==> src/rtl/wb_write_arbiter.sv <==
// wb_write_arbiter: the writer for the register file's single write port.
// It merges buffered ALU results with load returns. Loads have no
// backpressure and always win the port. Writes to x0 are suppressed.
// A load squashes older buffered ALU results aimed at the same register.
// Optional feature macro: WB_BYPASS_EN adds a combinational lookup. The
// lookup searches pending FIFO entries and then the registered write.
//
// Handshake: an ALU result transfers on a rising edge where alu_valid and
// alu_ready are both high. alu_ready is derived only from registered
// occupancy, so a pop does not free a slot until the following cycle.
module wb_write_arbiter #(
  parameter int DEPTH = 4,
  parameter int AW    = 2
) (
  input  logic          clk,
  input  logic          rst,
  input  logic          alu_valid,
  output logic          alu_ready,
  input  logic [4:0]    alu_rd,
  input  logic [31:0]   alu_wd,
  input  logic          ld_valid,
  input  logic [4:0]    ld_rd,
  input  logic [31:0]   ld_wd,
`ifdef WB_BYPASS_EN
  input  logic [4:0]    byp_rs1,
  input  logic [4:0]    byp_rs2,
  output logic          byp_hit1,
  output logic [31:0]   byp_d1,
  output logic          byp_hit2,
  output logic [31:0]   byp_d2,
`endif
  output logic          rf_we,
  output logic [4:0]    rf_rd,
  output logic [31:0]   rf_wd,
  output logic [AW:0]   pend_cnt
);

  // FIFO storage: valid bit, destination, data per slot
  logic          r_v    [DEPTH];
  logic [4:0]    r_rd_q [DEPTH];
  logic [31:0]   r_wd_q [DEPTH];
  logic [AW-1:0] r_wptr;
  logic [AW-1:0] r_rptr;
  logic [AW:0]   r_cnt;

  // Registered write port
  logic          r_we;
  logic [4:0]    r_rd;
  logic [31:0]   r_wd;

  logic          w_accept;
  logic          w_push;
  logic          w_pop;
  logic          w_squash;

  assign alu_ready = !rst && (r_cnt != (AW+1)'(DEPTH));
  assign w_accept  = alu_valid && alu_ready;
  // An accepted result for x0 completes the handshake but is dropped
  assign w_push    = w_accept && (alu_rd != 5'd0);
  // The FIFO head only drains on cycles without a load return
  assign w_pop     = !ld_valid && (r_cnt != '0);
  assign w_squash  = ld_valid && (ld_rd != 5'd0);

  assign rf_we    = r_we;
  assign rf_rd    = r_rd;
  assign rf_wd    = r_wd;
  assign pend_cnt = r_cnt;

  // FIFO state: squash older matches, pop the head, push the new result
  always_ff @(posedge clk or posedge rst) begin
    if (rst) begin
      for (int i = 0; i < DEPTH; i++) begin
        r_v[i]    <= 1'b0;
        r_rd_q[i] <= '0;
        r_wd_q[i] <= '0;
      end
      r_wptr <= '0;
      r_rptr <= '0;
      r_cnt  <= '0;
    end else begin
      // Squash comes first so a same-cycle push to the same rd survives
      if (w_squash) begin
        for (int i = 0; i < DEPTH; i++) begin
          if (r_rd_q[i] == ld_rd) r_v[i] <= 1'b0;
        end
      end
      // Freed slots are invalidated so the bypass never sees stale data
      if (w_pop) begin
        r_v[r_rptr] <= 1'b0;
        r_rptr      <= r_rptr + AW'(1);
      end
      if (w_push) begin
        r_v[r_wptr]    <= 1'b1;
        r_rd_q[r_wptr] <= alu_rd;
        r_wd_q[r_wptr] <= alu_wd;
        r_wptr         <= r_wptr + AW'(1);
      end
      case ({w_push, w_pop})
        2'b10:   r_cnt <= r_cnt + (AW+1)'(1);
        2'b01:   r_cnt <= r_cnt - (AW+1)'(1);
        default: r_cnt <= r_cnt;
      endcase
    end
  end

  // Write port: a load wins, else the head drains, and squashed heads write nothing
  always_ff @(posedge clk or posedge rst) begin
    if (rst) begin
      r_we <= 1'b0;
      r_rd <= '0;
      r_wd <= '0;
    end else if (ld_valid) begin
      r_we <= (ld_rd != 5'd0);
      r_rd <= ld_rd;
      r_wd <= ld_wd;
    end else if (w_pop) begin
      r_we <= r_v[r_rptr];
      if (r_v[r_rptr]) begin
        r_rd <= r_rd_q[r_rptr];
        r_wd <= r_wd_q[r_rptr];
      end
    end else begin
      r_we <= 1'b0;
    end
  end

`ifdef WB_BYPASS_EN
  // Youngest match wins: scan oldest to youngest and let later hits override
  function automatic logic [32:0] byp_lookup(input logic [4:0] rs);
    logic [32:0]   res;
    logic [AW-1:0] idx;
    res = '0;
    idx = '0;
    if (rs != 5'd0) begin
      if (r_we && (r_rd == rs)) res = {1'b1, r_wd};
      for (int k = 0; k < DEPTH; k++) begin
        idx = r_rptr + AW'(k);
        if (((AW+1)'(k) < r_cnt) && r_v[idx] && (r_rd_q[idx] == rs))
          res = {1'b1, r_wd_q[idx]};
      end
    end
    return res;
  endfunction

  // Combinational bypass lookup for both source operands
  always_comb begin
    {byp_hit1, byp_d1} = byp_lookup(byp_rs1);
    {byp_hit2, byp_d2} = byp_lookup(byp_rs2);
  end
`endif

endmodule

==> config.mk <==
export PLATFORM = asap7
export DESIGN_NAME = wb_write_arbiter
export DESIGN_NICKNAME = d
export VERILOG_FILES = /design/src/rtl/wb_write_arbiter.sv
export SDC_FILE = /design/constraint.sdc
export NUM_CORES = 1
export LEC_CHECK = 0
export BUFFER_PORTS_ARGS = -buffer_cell BUFx4_ASAP7_75t_R
export CORE_MARGIN = 2.5
export CORE_UTILIZATION = 61
export CORNER = WC
export CTS_BUF_LIST = BUFx2_ASAP7_75t_R BUFx4_ASAP7_75t_R BUFx8_ASAP7_75t_R
export CTS_CLUSTER_SIZE = 28
export DETAILED_ROUTE_END_ITERATION = 10
export HOLD_SLACK_MARGIN = 12.0
export PLACE_DENSITY = 0.92
export RECOVER_POWER = 25
export SLEW_MARGIN = 20
export SYNTH_ARGS = -nofsm -noshare
export SYNTH_HDL_FRONTEND = slang
export SYNTH_SLANG_ARGS = --single-unit
==> constraint.sdc <==
# times in ps, capacitances in fF
create_clock -name clk -period 2970 [get_ports clk]
set_input_delay 742.5 -clock clk [delete_from_list [all_inputs] [get_ports clk]]
set_output_delay 742.5 -clock clk [all_outputs]
set_load 1 [all_outputs]
Word-level counts from Yosys, hierarchy flattened

Cells that the tools add are included.

Flip-flop bits (word level): 197
Bits in latches: 0
RAM bits: 0
Memory bits (read-only): 0
Output and inout port bits: 42
Memories kept: 0

$add $sub $neg: 4
Multiply operators: 0
Divide/modulo/power cells: 0
Order comparisons: 4
Eq/ne operators: 7
Shift operators: 0
Multiplexer cells: 35
Bitwise logic cells: 5
Reductions and logical operators: 16

Operator list:

| cell                  | count |
|---|---|
| $mux W32              | 6 |
| $bwmux W128           | 1 |
| $bmux W32 S2          | 1 |
| $demux W32 S2         | 1 |
| $mux W5               | 6 |
| $bwmux W20            | 1 |
| $eq A5 B5 Y1          | 4 |
| $mux W4               | 3 |
| $bmux W5 S2           | 1 |
| $demux W5 S2          | 1 |
| $mux W1               | 10 |
| $reduce_bool A5 Y1    | 2 |
| $logic_and A1 B1 Y1   | 7 |
| $ge A3 B3 Y1 const B  | 2 |
| $lt A3 B1 Y1 const B  | 2 |
| $not A2 Y3            | 2 |
| $pmux W3 S2           | 1 |
| $reduce_bool A2 Y1    | 3 |
| $add A2 B1 Y2 const B | 2 |
| $and A4 B4 Y4         | 1 |
| $demux W1 S2          | 2 |
| $not A4 Y4            | 1 |
| $or A4 B4 Y4          | 1 |
| $add A3 B1 Y3 const B | 1 |
| other kinds (8)       | 9 |

Logic depth before layout (Yosys ltp)

Gate-level depths: netlist of the first run.

Depth in word-level cells: 10
Mapped depth: 9
Gate-level depth less buffers: 5

Worst setup path before layout of the first run

No wires, ideal clock.

Path kind: input-to-output
Start point: in rst
End point: out alu_ready
Data arrival time: 1888.5 ps
Required time: 2227.5 ps
Setup slack: 339.0 ps
Stages: 2
Path through: INVx1 OA21x2

Word-level cells in the longest chain between the ends: 2

RTL lines:

| element                    | line | RTL |
|---|---|---|
| from (decl)                | 16   | `input logic rst,` |
| $logic_not A1 Y1 (no line) | n/a  |  |
| $logic_and A1 B1 Y1        | 56   | `assign alu_ready = !rst && (r_cnt != (AW+1)'(DEPTH));` |
| to (decl)                  | 18   | `output logic alu_ready,` |

Every way passes these cells.

Worst setup path after layout of the first run

Ends and elaborated chain as after synthesis.

==> flow_summary.rst, run 1 <==
.. list-table::
   :header-rows: 1

   * - Metric
     - Value
   * - Run status
     - finished clean
   * - Fin Setup TNS
     - 0 ps
   * - Placed cell count
     - 1428
   * - GRT Residual Overflow
     - 0
   * - Sinks on Clock Net
     - 197
   * - Fraction of final layout cells with drive strength greater than 1
     - ~34%
   * - Routed WL
     - 3190 um
   * - Setup repair after global routing missed its margin
     - no
   * - Clock buffers created by TritonCTS
     - 17
   * - Min Tclk post-route
     - approximately 1700 ps
   * - H-tree Lvls
     - 4
   * - Latest clock arrival within the worst-skew pair
     - around 120 ps
   * - First-iteration detailed-routing DRC count
     - approximately 200
   * - Final Net Count
     - around 1400
   * - Global-route M2 utilization
     - 19.2%
   * - Final weighted congestion of routability-driven global placement
     - about 0.55
   * - Avg Synthesized Cell Area
     - ~0.14 sq um
   * - Post-Layout Inst Area
     - 180 sq um
   * - Number of instances in the synthesized netlist
     - 1065
   * - # hold bufs at CTS
     - 0
   * - Global-route track usage on M3
     - 17.4%
   * - Maximum ir drop on the vdd rail
     - 807 uV
   * - Placed cell area
     - roughly 170 sq um
   * - Die X
     - 20.9 um
   * - Number of ports placed on the die boundary
     - between 100 and 150
   * - Number of synthesized register bits
     - just under 200
   * - Fraction of the mapped netlist area in compound gates
     - between 20% and 30%
   * - Remaining antenna violation count after routing
     - 0
   * - Count of non-filler cells in the finished layout
     - about 1500
   * - Port buffer count
     - 119
   * - Number of rows in the core area
     - 58
   * - Max-Cap Viols
     - 0
   * - CP startpoint
     - rst
   * - Global-route M4 utilization
     - under 10%
   * - Area share of xor/xnor cells in the synthesized design
     - 2.81%
   * - GRT busiest layer
     - M2
   * - Count of cells resized by post-cts repair
     - 0
   * - Setup Crit Path Kind
     - input pin to primary output
   * - ANT cells
     - 0
   * - Utilization of the core after routing
     - about 73%
   * - Largest fanout of any net on the critical path
     - 9
   * - Clock input transition at the sequential cells of the worst setup and hold paths
     - 28 ps
   * - Adder-Cell Fraction of Synth Area
     - 0%
   * - Post-synthesis instance area
     - 154 sq um
   * - GRT Resource Usage Total
     - 8.55%
   * - Areal power density over the cells
     - between 1500 and 2000 mW/mm^2
   * - Max frequency
     - 0.602 GHz
   * - Basic-gate share of the synthesized area counting and, or, nand and nor cells
     - between 10% and 20%
   * - Average wire length per cell after detail routing
     - 2.16 um
   * - Critical path data arrival time
     - 918 ps
   * - Critical path data required time
     - 2228 ps
   * - Worst relative slew slack
     - 25.6%
   * - Via-to-Cell Ratio
     - 7.17
   * - Global-route wire length before repair
     - 4910 um
   * - Hold Path Class
     - flip-flop to flip-flop
   * - Syn. warnings
     - 1
   * - Initial cell density of the core
     - 62.1%
   * - Final Hold Fails
     - 0
   * - Number of setup violations in the final report
     - 0
   * - Slew at the pin closest to its max-slew limit
     - 238 ps
   * - Number of setup buffers added after CTS
     - 0
   * - Largest net degree at the start of global routing
     - 99
   * - Die H
     - 20.9 um
   * - Maximum clock skew at final layout
     - 8.58 ps
   * - Reg-to-reg critical path startpoint
     - r_rptr[1]$_DFFE_PP0P_
   * - Number of search-and-repair iterations in the first detailed-routing pass
     - 4
   * - Area of combinational cells with multiple inputs
     - 66.5 sq um
   * - Routed vias
     - 10600
   * - Leakage power summed over all cells
     - 1630 nW
   * - Dominant combinational cell family by area after synthesis
     - compound AO/OA/AOI/OAI gates
   * - Vias in the first global route
     - 9356
   * - Detailed Place HPWL
     - 2120 um
   * - Area growth from synthesis to layout
     - 17.1%
   * - Sequential area share after synthesis
     - 48.5%
   * - Post-synthesis cell type count
     - 27
   * - Seq. cell area
     - 74.7 sq um
   * - CTS root buffer
     - BUFx4_ASAP7_75t_R
   * - Clock tree from TritonCTS
     - done
   * - Die Area
     - 436 sq um
   * - Slew Limit Fails
     - 0
   * - Tcrit/Tclk final
     - 55.9%
   * - CP endpoint kind
     - primary output
   * - # fillers
     - 1074
   * - Origin of the worst min-delay path
     - r_v[0]$_DFF_PP0_
   * - Clk buf depth
     - 2
   * - Remaining design rule violation count
     - 0
   * - Core footprint
     - 248 sq um
   * - Element type at the critical path start
     - input pin
per-layer routing:
metal,vias to the layer above,wire (um)
M7,-,0
M1,3864,-
M3,799,1600
M6,0,0
M5,0,117
M2,5836,1030
M4,93,441
placed cells by master (no fill, tap or decap), drive strengths merged:
| master | instances |
|---|---|
| OR2 | 1 |
| AO221 | 1 |
| BUF | 178 |
| OA211 | 81 |
| OA21 | 152 |
| AND3 | 1 |
| AO32 | 4 |
| AND5 | 2 |
| TIEHI | 197 |
| NOR2 | 2 |
| OR3 | 75 |
| OA22 | 1 |
| XOR2 | 20 |
| DFFASRHQN | 197 |
| INV | 133 |
| XNOR2 | 7 |
| NAND2 | 226 |
| AOI22 | 1 |
| AND2 | 4 |
| OAI21 | 69 |
| NOR3 | 1 |
| AND4 | 2 |
| AO21 | 1 |
| OR4 | 5 |
where the power goes:
group	total [mW]	switching (mW)	internal, mW	leakage [nW]
Clock	0.0391	0.0203	0.0188	75.4
Sequential	0.134	0.0238	0.110	525
Combinational	0.161	0.0678	0.0917	1030
final cells by class:
type                    count  share of cell area, %
well taps                 116                   1.88
inverters                 124                   3.04
repair buffers            156                   9.66
multi-input cells         656                   36.9
clock inverters             9                  0.356
clock buffers              22                   1.98
flip-flops and latches    197                   41.4
tie cells                 197                   4.78
logic make-up after synthesis:
logic type / count (synthesis)
DFF: 197
AOI/OAI and AO/OA: 310
and+or+nand+nor: 319
buffers and inverters: 211
xor gates and xnor gates: 27
other: 1
state kept, by name, indices dropped and copies added (netlist names):
signal / flops
pend_cnt: 3
r_rd_q: 20
r_rptr: 2
r_v: 4
r_wd_q: 128
r_wptr: 2
rf_rd: 5
rf_wd: 32
rf_we: 1
critical path: stages:
cell and delay [ps]:
BUFx4_ASAP7_75t_R 35, INVx1_ASAP7_75t_R 55, OA21x2_ASAP7_75t_R 50, BUFx4_ASAP7_75t_R 34
per-stage QoR:
step	hold slack (ps)	power [mW]	setup slack [ps]
after floorplan	79.6	0.267	339
after CTS	83.3	0.330	1248
final	83.0	0.334	1310
after global routing	87.2	0.345	1302
after detailed placement	83.5	0.291	1249
after global placement	82.8	0.287	1250
synthesized netlist by cell type:
cell	n	area share [%]
NAND2x1_ASAP7_75t_R	226	13
DFFASRHQNx1_ASAP7_75t_R	197	49
OA21x2_ASAP7_75t_R	152	10
INVx1_ASAP7_75t_R	122	3.5
OA211x2_ASAP7_75t_R	81	6.1
OR3x1_ASAP7_75t_R	75	4.3
OAI21x1_ASAP7_75t_R	69	5.2
BUFx2_ASAP7_75t_R	57	2.7
BUFx3_ASAP7_75t_R	22	1.3
XOR2x2_ASAP7_75t_R	20	2.1
BUFx6f_ASAP7_75t_R	8	0.76
XNOR2x2_ASAP7_75t_R	7	0.73
OR4x1_ASAP7_75t_R	5	0.33
AND2x2_ASAP7_75t_R	4	0.23
AO32x1_ASAP7_75t_R	4	0.30
AND4x1_ASAP7_75t_R	2	0.13
AND5x1_ASAP7_75t_R	2	0.15
INVx2_ASAP7_75t_R	2	0.076
NOR2x1_ASAP7_75t_R	2	0.11
AND3x1_ASAP7_75t_R	1	0.057
AO21x1_ASAP7_75t_R	1	0.057
AO221x1_ASAP7_75t_R	1	0.095
AOI22x1_ASAP7_75t_R	1	0.095
NOR3x1_ASAP7_75t_R	1	0.10
OA22x2_ASAP7_75t_R	1	0.095
OR2x2_ASAP7_75t_R	1	0.057
TIEHIx1_ASAP7_75t_R	1	0.028
final timing paths:
| path | depth (start not counted) | to | slack, ps |
|---|---|---|---|
| max in group asynchronous | 7 | r_wd_q[113]$_DFFE_PP0P_ | 1830 |
| worst min-delay path | 1 | r_v[0]$_DFF_PP0_ | 83 |
| worst max register to register | 6 | rf_wd[31]$_DFFE_PP0P_ | 2327 |
| worst min register to register | 1 | r_v[0]$_DFF_PP0_ | 83 |
| worst max-delay path | 4 | alu_ready | 1310 |
| min in group asynchronous | 2 | pend_cnt[0]$_DFFE_PP0P_ | 658 |
No activity file was read; power rests on OpenSTA's default activity.
==> inputs of run 2 (changes only) <==
--- a/config.mk
+++ b/config.mk
@@ -7,13 +7,13 @@
 export LEC_CHECK = 0
 export BUFFER_PORTS_ARGS = -buffer_cell BUFx4_ASAP7_75t_R
 export CORE_MARGIN = 2.5
-export CORE_UTILIZATION = 61
+export CORE_UTILIZATION = 55
 export CORNER = WC
 export CTS_BUF_LIST = BUFx2_ASAP7_75t_R BUFx4_ASAP7_75t_R BUFx8_ASAP7_75t_R
 export CTS_CLUSTER_SIZE = 28
 export DETAILED_ROUTE_END_ITERATION = 10
 export HOLD_SLACK_MARGIN = 12.0
-export PLACE_DENSITY = 0.92
+export PLACE_DENSITY = 0.88
 export RECOVER_POWER = 25
 export SLEW_MARGIN = 20
 export SYNTH_ARGS = -nofsm -noshare
==> constraint.sdc (replaced) <==
# times in ps, capacitances in fF
create_clock -name clk -period 1429 [get_ports clk]
set_input_delay 357.25 -clock clk [delete_from_list [all_inputs] [get_ports clk]]
set_output_delay 357.25 -clock clk [all_outputs]
set_load 1 [all_outputs]
==> run 2 against run 1 <==
  * Combinational power rose by 100%
  * Via count down 1.7%
  * Largest cell class unchanged
  * Critical path depth did not move
  * Highest routed layer is now M6
  * Clock power is 130% higher
==> flow_summary.rst, run 2 (synthesis gave the netlist of run 1 again) <==
.. list-table::
   :header-rows: 1

   * - Metric
     - Value
   * - Clock input transition at the sequential cells of the worst setup and hold paths
     - 31 ps (was 28 ps)
   * - Areal power density over the cells
     - 3860 mW/mm^2 (was 1850 mW/mm^2)
   * - Hold Path Class
     - flip-flop to flip-flop (unchanged)
   * - Critical path data required time
     - 1072 ps (was 2228 ps)
   * - Number of flip-flops under the largest register name
     - 128 (unchanged)
   * - Largest fanout of any net on the critical path
     - 6 (was 9)
   * - Routed vias
     - 10400 (was 10600)
   * - Commonest non-fill, non-tap cells in the layout
     - 226 x NAND2x1_ASAP7_75t_R, 197 x DFFASRHQNx1_ASAP7_75t_R, 197 x TIEHIx1_ASAP7_75t_R (unchanged)
   * - Setup repair after global routing missed its margin
     - no (unchanged)
   * - Final weighted congestion of routability-driven global placement
     - 0.538 (was 0.546)
   * - Max-Cap Viols
     - 0 (unchanged)
   * - Destination of the worst hold path
     - r_v[2]$_DFF_PP0_ (was r_v[0]$_DFF_PP0_)
   * - Number of ports placed on the die boundary
     - 120 (unchanged)
   * - Final Hold Fails
     - 0 (unchanged)
   * - Sinks on Clock Net
     - 197 (unchanged)
   * - Port buffer count
     - 119 (unchanged)
   * - Post-Layout Inst Area
     - 180 sq um (about the same)
   * - R2R setup slack
     - 792 ps (was 2327 ps)
   * - Vias in the first global route
     - 9330 (was 9356)
   * - Remaining antenna violation count after routing
     - 0 (unchanged)
   * - Slew at the pin closest to its max-slew limit
     - 310 ps (was 238 ps)
   * - Leakage power summed over all cells
     - 1590 nW (was 1630 nW)
   * - Maximum clock skew at final layout
     - 9.18 ps (was 8.58 ps)
   * - Min Tclk post-route
     - 868 ps
   * - # fillers
     - 1267 (was 1074)
   * - Tcrit/Tclk final
     - approximately three fifths
   * - Number of setup buffers added after CTS
     - 0 (unchanged)
   * - Number of setup violations in the final report
     - 0 (unchanged)
   * - Final Net Count
     - 1414 (was 1427)
   * - Maximum ir drop on the vdd rail
     - 2090 uV (was 807 uV)
   * - Max frequency
     - between 1 and 1.5 GHz
   * - Worst r2r path cells
     - 6 (unchanged)
   * - Via-to-Cell Ratio
     - 7.08 (was 7.17)
   * - Element type at the critical path start
     - input pin (unchanged)
   * - Fraction of final layout cells with drive strength greater than 1
     - 32.9% (was 33.5%)
   * - Initial cell density of the core
     - 56.0% (was 62.1%)
   * - Reg-to-reg critical path startpoint
     - r_rptr[1]$_DFFE_PP0P_ (unchanged)
   * - First-iteration detailed-routing DRC count
     - 179 (was 204)
   * - Run status
     - finished clean (unchanged)
   * - GRT Resource Usage Total
     - 8.08% (was 8.55%)
   * - # hold bufs at CTS
     - 0 (unchanged)
   * - Worst relative slew slack
     - 3.03% (was 25.6%)
   * - Die X
     - 21.7 um (was 20.9 um)
   * - Endpoint of the worst-slack reg-to-reg timing path
     - rf_wd[31]$_DFFE_PP0P_ (unchanged)
   * - Count of cells resized by post-cts repair
     - 0 (unchanged)
   * - Routed WL
     - 3230 um (was 3190 um)
   * - Clock buffers created by TritonCTS
     - 17 (unchanged)
   * - CP endpoint kind
     - primary output (unchanged)
   * - Slew Limit Fails
     - 0 (unchanged)
   * - Core footprint
     - 275 sq um (was 248 sq um)
   * - Latest clock arrival within the worst-skew pair
     - 122 ps (was 118 ps)
   * - Number of search-and-repair iterations in the first detailed-routing pass
     - 4 (unchanged)
   * - GRT Residual Overflow
     - 0 (unchanged)
   * - Die H
     - 21.7 um (was 20.9 um)
   * - Commonest non-fill, non-tap cell in the layout
     - NAND2x1_ASAP7_75t_R (unchanged)
   * - Placed cell area
     - 172 sq um (was 173 sq um)
   * - ANT cells
     - 0 (unchanged)
   * - Die Area
     - 472 sq um (was 436 sq um)
   * - CP startpoint
     - rst (unchanged)
   * - Global-route wire length before repair
     - 5010 um (was 4910 um)
   * - Fin Setup TNS
     - 0 ps (unchanged)
   * - CTS root buffer
     - BUFx4_ASAP7_75t_R (unchanged)
   * - Area growth from synthesis to layout
     - 16.9% (was 17.1%)
   * - Largest net degree at the start of global routing
     - 97 (was 99)
   * - Number of rows in the core area
     - 61 (was 58)
   * - Setup Crit Path Kind
     - input pin to primary output (unchanged)
   * - Average wire length per cell after detail routing
     - 2.19 um (was 2.16 um)
   * - Most flops, register
     - r_wd_q (unchanged)
   * - Clk buf depth
     - 2 (unchanged)
   * - H-tree Lvls
     - 4 (unchanged)
   * - Clock tree from TritonCTS
     - done (unchanged)
   * - Detailed Place HPWL
     - 2170 um (was 2120 um)
   * - Origin of the worst min-delay path
     - r_v[2]$_DFF_PP0_ (was r_v[0]$_DFF_PP0_)
   * - Critical path data arrival time
     - 511 ps (was 918 ps)
   * - Remaining design rule violation count
     - 0 (unchanged)
   * - Cell depth of the worst min-delay path
     - 1 (unchanged)
[run 2: per-layer routing]
| layer | wire (um) | part of all wire (%) | track usage [%] | vias up |
|---|---|---|---|---|
| M2 | 1060 | 33 | 18.0 | 5707 |
| M3 | 1560 | 48 | 15.9 | 744 |
| M1 | - | - | - | 3839 |
| M5 | 196 | 6.1 | 3.26 | 6 |
| M4 | 410 | 13 | 2.45 | 115 |
| M6 | 3 | 0.093 | 0 | 0 |
| M7 | 0 | 0 | 0 | - |
[run 2: worst max path at each step]
| stage | end | depth (start not counted) | slack [ps] |
|---|---|---|---|
| after CTS | alu_ready | 4 | 480 |
| final | alu_ready | 4 | 561 |
| after floorplan | alu_ready | 2 | 118 |
| after global placement | rf_wd[8]$_DFFE_PP0P_ | 7 | 465 |
| after detailed placement | rf_wd[7]$_DFFE_PP0P_ | 7 | 450 |
| after global routing | rf_wd[4]$_DFFE_PP0P_ | 7 | 554 |
[run 2: power by group]
part | total, mW | switching, mW | internal [mW]
sequential | 0.278 | 0.0499 | 0.228
clock | 0.0905 | 0.0527 | 0.0377
combinational | 0.326 | 0.139 | 0.186
[run 2: layout make-up]
type | count | area, sq um | area share (%)
clock inverters | 15 | 2.99 | 1.66
inverters | 124 | 5.48 | 3.05
tie cells | 197 | 8.62 | 4.79
multi-input cells | 656 | 66.5 | 36.9
well taps | 122 | 3.56 | 1.98
repair buffers | 143 | 15.3 | 8.49
flip-flops and latches | 197 | 74.7 | 41.5
clock buffers | 17 | 2.90 | 1.61
[run 2: critical path, cell delays in order]
cell	delay (ps)
BUFx4_ASAP7_75t_R	35
INVx1_ASAP7_75t_R	39
OA21x2_ASAP7_75t_R	45
BUFx4_ASAP7_75t_R	34
[run 2: per-stage QoR]
| step | hold WS [ps] | power [mW] | setup slack [ps] | util, % | cells |
|---|---|---|---|---|---|
| 2_1_floorplan | 79.6 | 0.551 | 118 | - | 1261 |
| 3_3_place_gp | 82.8 | 0.597 | 465 | 62.7 | 1429 |
| 3_5_place_dp | 83.6 | 0.602 | 450 | 62.7 | 1429 |
| 4_1_cts | 83.0 | 0.692 | 480 | 64.8 | 1461 |
| 5_1_grt | 86.6 | 0.719 | 554 | 65.5 | 1471 |
| 6_report | 82.1 | 0.695 | 561 | 65.5 | 1471 |
==> inputs of run 3 (changes only) <==
--- a/config.mk
+++ b/config.mk
@@ -5,6 +5,7 @@
 export SDC_FILE = /design/constraint.sdc
 export NUM_CORES = 1
 export LEC_CHECK = 0
+export ABC_AREA = 1
 export BUFFER_PORTS_ARGS = -buffer_cell BUFx4_ASAP7_75t_R
 export CORE_MARGIN = 2.5
 export CORE_UTILIZATION = 55
==> constraint.sdc (replaced) <==
# times in ps, capacitances in fF
create_clock -name clk -period 710 [get_ports clk]
set_input_delay 177.5 -clock clk [delete_from_list [all_inputs] [get_ports clk]]
set_output_delay 177.5 -clock clk [all_outputs]
set_load 1 [all_outputs]
==> run 3 against run 2 <==
  * Area after synthesis rose by 0.44%
  * Critical path depth rose by 4
  * Register-to-register slack got worse by 650 ps
  * Sequential power rose by 96%
  * Setup slack got worse by 420 ps
  * Critical path type is now flip-flop to flip-flop
  * Clock-buffer cell count rose by 1
  * Core utilization rose by 0.23 points
  * Combinational power rose by 88%
==> flow_summary.rst, run 3 <==
.. list-table::
   :header-rows: 1

   * - Metric
     - Value
   * - Run status
     - finished clean (unchanged)
   * - Utilization of the core after routing
     - 65.7% (was 65.5%)
   * - Area share of xor/xnor cells in the synthesized design
     - 2.49% (was 2.81%)
   * - Post-Place Setup Slack
     - 103 ps (was 450 ps)
   * - Average wire length per cell after detail routing
     - 2.04 um (was 2.19 um)
   * - Final weighted congestion of routability-driven global placement
     - 0.554 (was 0.538)
   * - Worst relative slew slack
     - 14.7% (was 3.03%)
   * - Fraction of the mapped netlist area in compound gates
     - 21.6% (was 22.1%)
   * - Most numerous cell in the Yosys netlist
     - NOR2x1_ASAP7_75t_R (was NAND2x1_ASAP7_75t_R)
   * - Hold Path Class
     - input pin to asynchronous set/reset pin (was flip-flop to flip-flop)
   * - Areal power density over the cells
     - 7360 mW/mm^2 (was 3860 mW/mm^2)
   * - Cell types with the largest area share after synthesis
     - DFFASRHQNx1_ASAP7_75t_R 48%, NOR2x1_ASAP7_75t_R 11%, AO21x1_ASAP7_75t_R 8.9%, INVx1_ASAP7_75t_R 5.6%, AO22x1_ASAP7_75t_R 5.4% (was DFFASRHQNx1_ASAP7_75t_R 49%, NAND2x1_ASAP7_75t_R 13%, OA21x2_ASAP7_75t_R 10%, OA211x2_ASAP7_75t_R 6.1%, OAI21x1_ASAP7_75t_R 5.2%)
   * - Sinks on Clock Net
     - 197 (unchanged)
   * - Largest fanout of any net on the critical path
     - 32 (was 6)
   * - Area growth from synthesis to layout
     - 16.8% (was 16.9%)
   * - Leakage power summed over all cells
     - 1490 nW (was 1590 nW)
   * - Final Net Count
     - 1477 (was 1414)
   * - Detailed Place HPWL
     - 2200 um (was 2170 um)
   * - Critical path data required time
     - 791 ps (was 1072 ps)
   * - GRT Residual Overflow
     - 0 (unchanged)
   * - Tcrit/Tclk final
     - 79.7%
   * - Critical path data arrival time
     - 646 ps (was 511 ps)
   * - Worst r2r path cells
     - 8 (was 6)
   * - H-tree Lvls
     - 4 (unchanged)
   * - Final Hold Fails
     - 0 (unchanged)
   * - Commonest non-fill, non-tap cell in the layout
     - NOR2x1_ASAP7_75t_R (was NAND2x1_ASAP7_75t_R)
   * - Sequential area share after synthesis
     - 48.3% (was 48.5%)
   * - Placed cell area
     - 174 sq um (was 172 sq um)
   * - Number of synthesized register bits
     - 197 (unchanged)
   * - Setup repair after global routing missed its margin
     - no (unchanged)
   * - Primary flip-flop cell chosen by synthesis mapping
     - DFFASRHQNx1_ASAP7_75t_R (unchanged)
   * - Fin Setup TNS
     - 0 ps (unchanged)
   * - Slew Limit Fails
     - 0 (unchanged)
   * - Number of rows in the core area
     - 61 (unchanged)
   * - Setup Crit Path Kind
     - flip-flop to flip-flop (was input pin to primary output)
   * - Count of cells resized by post-cts repair
     - 0 (unchanged)
   * - Basic-gate share of the synthesized area counting and, or, nand and nor cells
     - 17.8% (was 18.3%)
   * - Number of flip-flops under the largest register name
     - 128 (unchanged)
   * - Net Sw Power
     - 0.487 mW (was 0.242 mW)
   * - GRT Resource Usage Total
     - 7.93% (was 8.08%)
   * - Routed WL
     - 3130 um (was 3230 um)
   * - Number of setup violations in the final report
     - 0 (unchanged)
   * - Min Tclk post-route
     - 566 ps
   * - Routed M4 length
     - 318 um (was 410 um)
   * - Reg-to-reg critical path startpoint
     - r_rptr[0]$_DFFE_PP0P_ (was r_rptr[1]$_DFFE_PP0P_)
   * - Number of instances in the synthesized netlist
     - 1112 (was 1065)
   * - Internal power
     - 0.841 mW (was 0.451 mW)
   * - Clock input transition at the sequential cells of the worst setup and hold paths
     - 39 ps (was 31 ps)
   * - Element type at the critical path start
     - flip-flop (was input pin)
   * - Dominant combinational cell family by area after synthesis
     - compound AO/OA/AOI/OAI gates (unchanged)
   * - R2R setup slack
     - 144 ps (was 792 ps)
   * - CP endpoint kind
     - flip-flop (was primary output)
   * - Routed vias
     - 10200 (was 10400)
   * - Post-synthesis cell type count
     - 28 (was 27)
   * - Remaining antenna violation count after routing
     - 0 (unchanged)
   * - Sum of M3 wire segment lengths after detailed routing
     - 1590 um (was 1560 um)
   * - Post-synthesis async set-or-reset flop share
     - 100% (unchanged)
   * - Max frequency
     - 1.77 GHz
   * - Share of power burned in combinational logic
     - 46.0% (was 46.9%)
   * - Adder-Cell Fraction of Synth Area
     - 0% (unchanged)
   * - Number of setup buffers added after CTS
     - 0 (unchanged)
   * - Post-Layout Inst Area
     - 181 sq um (was 180 sq um)
   * - Vias in the first global route
     - 9345 (was 9330)
   * - Post-synthesis instance area
     - 155 sq um (was 154 sq um)
   * - CTS root buffer
     - BUFx4_ASAP7_75t_R (unchanged)
   * - Part of the power in registers
     - 40.9% (was 40.1%)
   * - Largest net degree at the start of global routing
     - 102 (was 97)
   * - ANT cells
     - 0 (unchanged)
   * - Remaining design rule violation count
     - 0 (unchanged)
   * - Fraction of power spent switching nets
     - 36.6% (was 34.8%)
   * - Latest clock arrival within the worst-skew pair
     - 124 ps (was 122 ps)
   * - Slew at the pin closest to its max-slew limit
     - 273 ps (was 310 ps)
   * - Clock buffers created by TritonCTS
     - 17 (unchanged)
   * - Global-route wire length before repair
     - 4900 um (was 5010 um)
   * - Total power of the final layout
     - 1.33 mW (was 0.695 mW)
   * - Commonest non-fill, non-tap cells in the layout
     - 198 x NOR2x1_ASAP7_75t_R, 197 x DFFASRHQNx1_ASAP7_75t_R, 197 x TIEHIx1_ASAP7_75t_R (was 226 x NAND2x1_ASAP7_75t_R, 197 x DFFASRHQNx1_ASAP7_75t_R, 197 x TIEHIx1_ASAP7_75t_R)
   * - Maximum ir drop on the vdd rail
     - 3620 uV (was 2090 uV)
   * - Wire length on M2
     - 1050 um (was 1060 um)
   * - Most numerous cell types in the synthesized netlist
     - 198 x NOR2x1_ASAP7_75t_R, 197 x DFFASRHQNx1_ASAP7_75t_R, 197 x INVx1_ASAP7_75t_R, 157 x AO21x1_ASAP7_75t_R, 66 x NAND2x1_ASAP7_75t_R (was 226 x NAND2x1_ASAP7_75t_R, 197 x DFFASRHQNx1_ASAP7_75t_R, 152 x OA21x2_ASAP7_75t_R, 122 x INVx1_ASAP7_75t_R, 81 x OA211x2_ASAP7_75t_R)
   * - First-iteration detailed-routing DRC count
     - 263 (was 179)
   * - Die X
     - 21.8 um (was 21.7 um)
   * - Die Area
     - 474 sq um (was 472 sq um)
   * - Port buffer count
     - 119 (unchanged)
   * - Fraction of final layout cells with drive strength greater than 1
     - 18.3% (was 32.9%)
   * - Core footprint
     - 275 sq um (unchanged)
   * - Initial cell density of the core
     - 56.2% (was 56.0%)
   * - # hold bufs at CTS
     - 0 (unchanged)
   * - Via-to-Cell Ratio
     - 6.64 (was 7.08)
   * - Most flops, register
     - r_wd_q (unchanged)
   * - Max-Cap Viols
     - 0 (unchanged)
   * - Maximum clock skew at final layout
     - 12.5 ps (was 9.18 ps)
   * - Minimum setup slack in the final design
     - 144 ps (was 561 ps)
   * - Clock tree from TritonCTS
     - done (unchanged)
   * - Endpoint of the worst-slack reg-to-reg timing path
     - rf_wd[28]$_DFFE_PP0P_ (was rf_wd[31]$_DFFE_PP0P_)
   * - Number of ports placed on the die boundary
     - 120 (unchanged)
   * - Avg Synthesized Cell Area
     - 0.139 sq um (was 0.144 sq um)
   * - Syn. warnings
     - 1 (unchanged)
   * - Die H
     - 21.8 um (was 21.7 um)
   * - Area leader, netlist
     - DFFASRHQNx1_ASAP7_75t_R (unchanged)
   * - Clock power share
     - 13.1% (was 13.0%)
   * - Number of search-and-repair iterations in the first detailed-routing pass
     - 4 (unchanged)
   * - Clk buf depth
     - 2 (unchanged)
   * - Area share of the largest cell type after synthesis
     - 48.3% (was 48.5%)
## run 3: changes by cell type in the layout (fill, tap and decap cells not counted), sizes merged, moves of 75 or more
cell	previous run	this run
NAND2	226	78
OA21	152	44
NOR2	2	198
INV	133	208
AO21	1	157
OA211	81	0
## run 3: cell type report
| type | count | area [sq um] |
|---|---|---|
| Fill cell | 1340 | 94.2 |
| Sequential cell | 197 | 74.7 |
| Multi-Input combinational cell | 646 | 64.9 |
| Timing Repair Buffer | 141 | 14.5 |
| Inverter | 199 | 8.84 |
| Tie cell | 197 | 8.62 |
| Tap cell | 122 | 3.56 |
| Clock buffer | 18 | 3.08 |
| Clock inverter | 14 | 2.48 |
## run 3: worst max path at each step
stage	slack (ps)	cells after the start	endpoint	start
6_report	144	8	rf_wd[28]$_DFFE_PP0P_	r_rptr[0]$_DFFE_PP0P_
5_1_grt	129	8	rf_wd[30]$_DFFE_PP0P_	r_rptr[0]$_DFFE_PP0P_
4_1_cts	149	3	alu_ready	pend_cnt[0]$_DFFE_PP0P_
3_5_place_dp	103	8	r_wd_q[42]$_DFFE_PP0P_	rst
3_3_place_gp	117	7	r_wd_q[42]$_DFFE_PP0P_	rst
2_1_floorplan	11	9	r_v[1]$_DFF_PP0_	rst
## run 3: kinds of logic after synthesis
| kind of cell | count (synthesis) |
|---|---|
| AND/OR/NAND/NOR | 301 |
| AO/OA/AOI/OAI | 321 |
| buffers and inverters | 268 |
| XOR/XNOR | 24 |
| flip-flops | 197 |
| other | 1 |
## run 3: metal layers
metal,track usage [%],vias up
M1,-,3876
M2,17.0,5534
M3,16.5,645
M4,1.86,126
M5,3.21,4
M6,0,0
M7,0,-
## run 3: power groups by stage
stage / logic (mW) / clock network [mW] / registers (mW)
floorplan: 0.515 / 0 / 0.534
detailed placement: 0.611 / 0 / 0.549
finish: 0.612 / 0.174 / 0.544
CTS: 0.615 / 0.174 / 0.544
global route: 0.647 / 0.182 / 0.552
global placement: 0.600 / 0 / 0.547
## run 3: worst max-delay path: stages (launching register included)
cell	delay, ps
DFFASRHQNx1_ASAP7_75t_R	146
INVx2_ASAP7_75t_R	44
NOR2x1_ASAP7_75t_R	31
AOI22x1_ASAP7_75t_R	34
AOI21x1_ASAP7_75t_R	52
NOR2x1_ASAP7_75t_R	51
BUFx5_ASAP7_75t_R	99
NAND2x1_ASAP7_75t_R	35
OAI21x1_ASAP7_75t_R	18
## run 3: through the flow
stage,hold slack (ps),instances
after floorplan,98.0,1308
after global placement,102,1498
after detailed placement,103,1498
after CTS,83.6,1530
after global routing,76.4,1534
final,81.2,1534
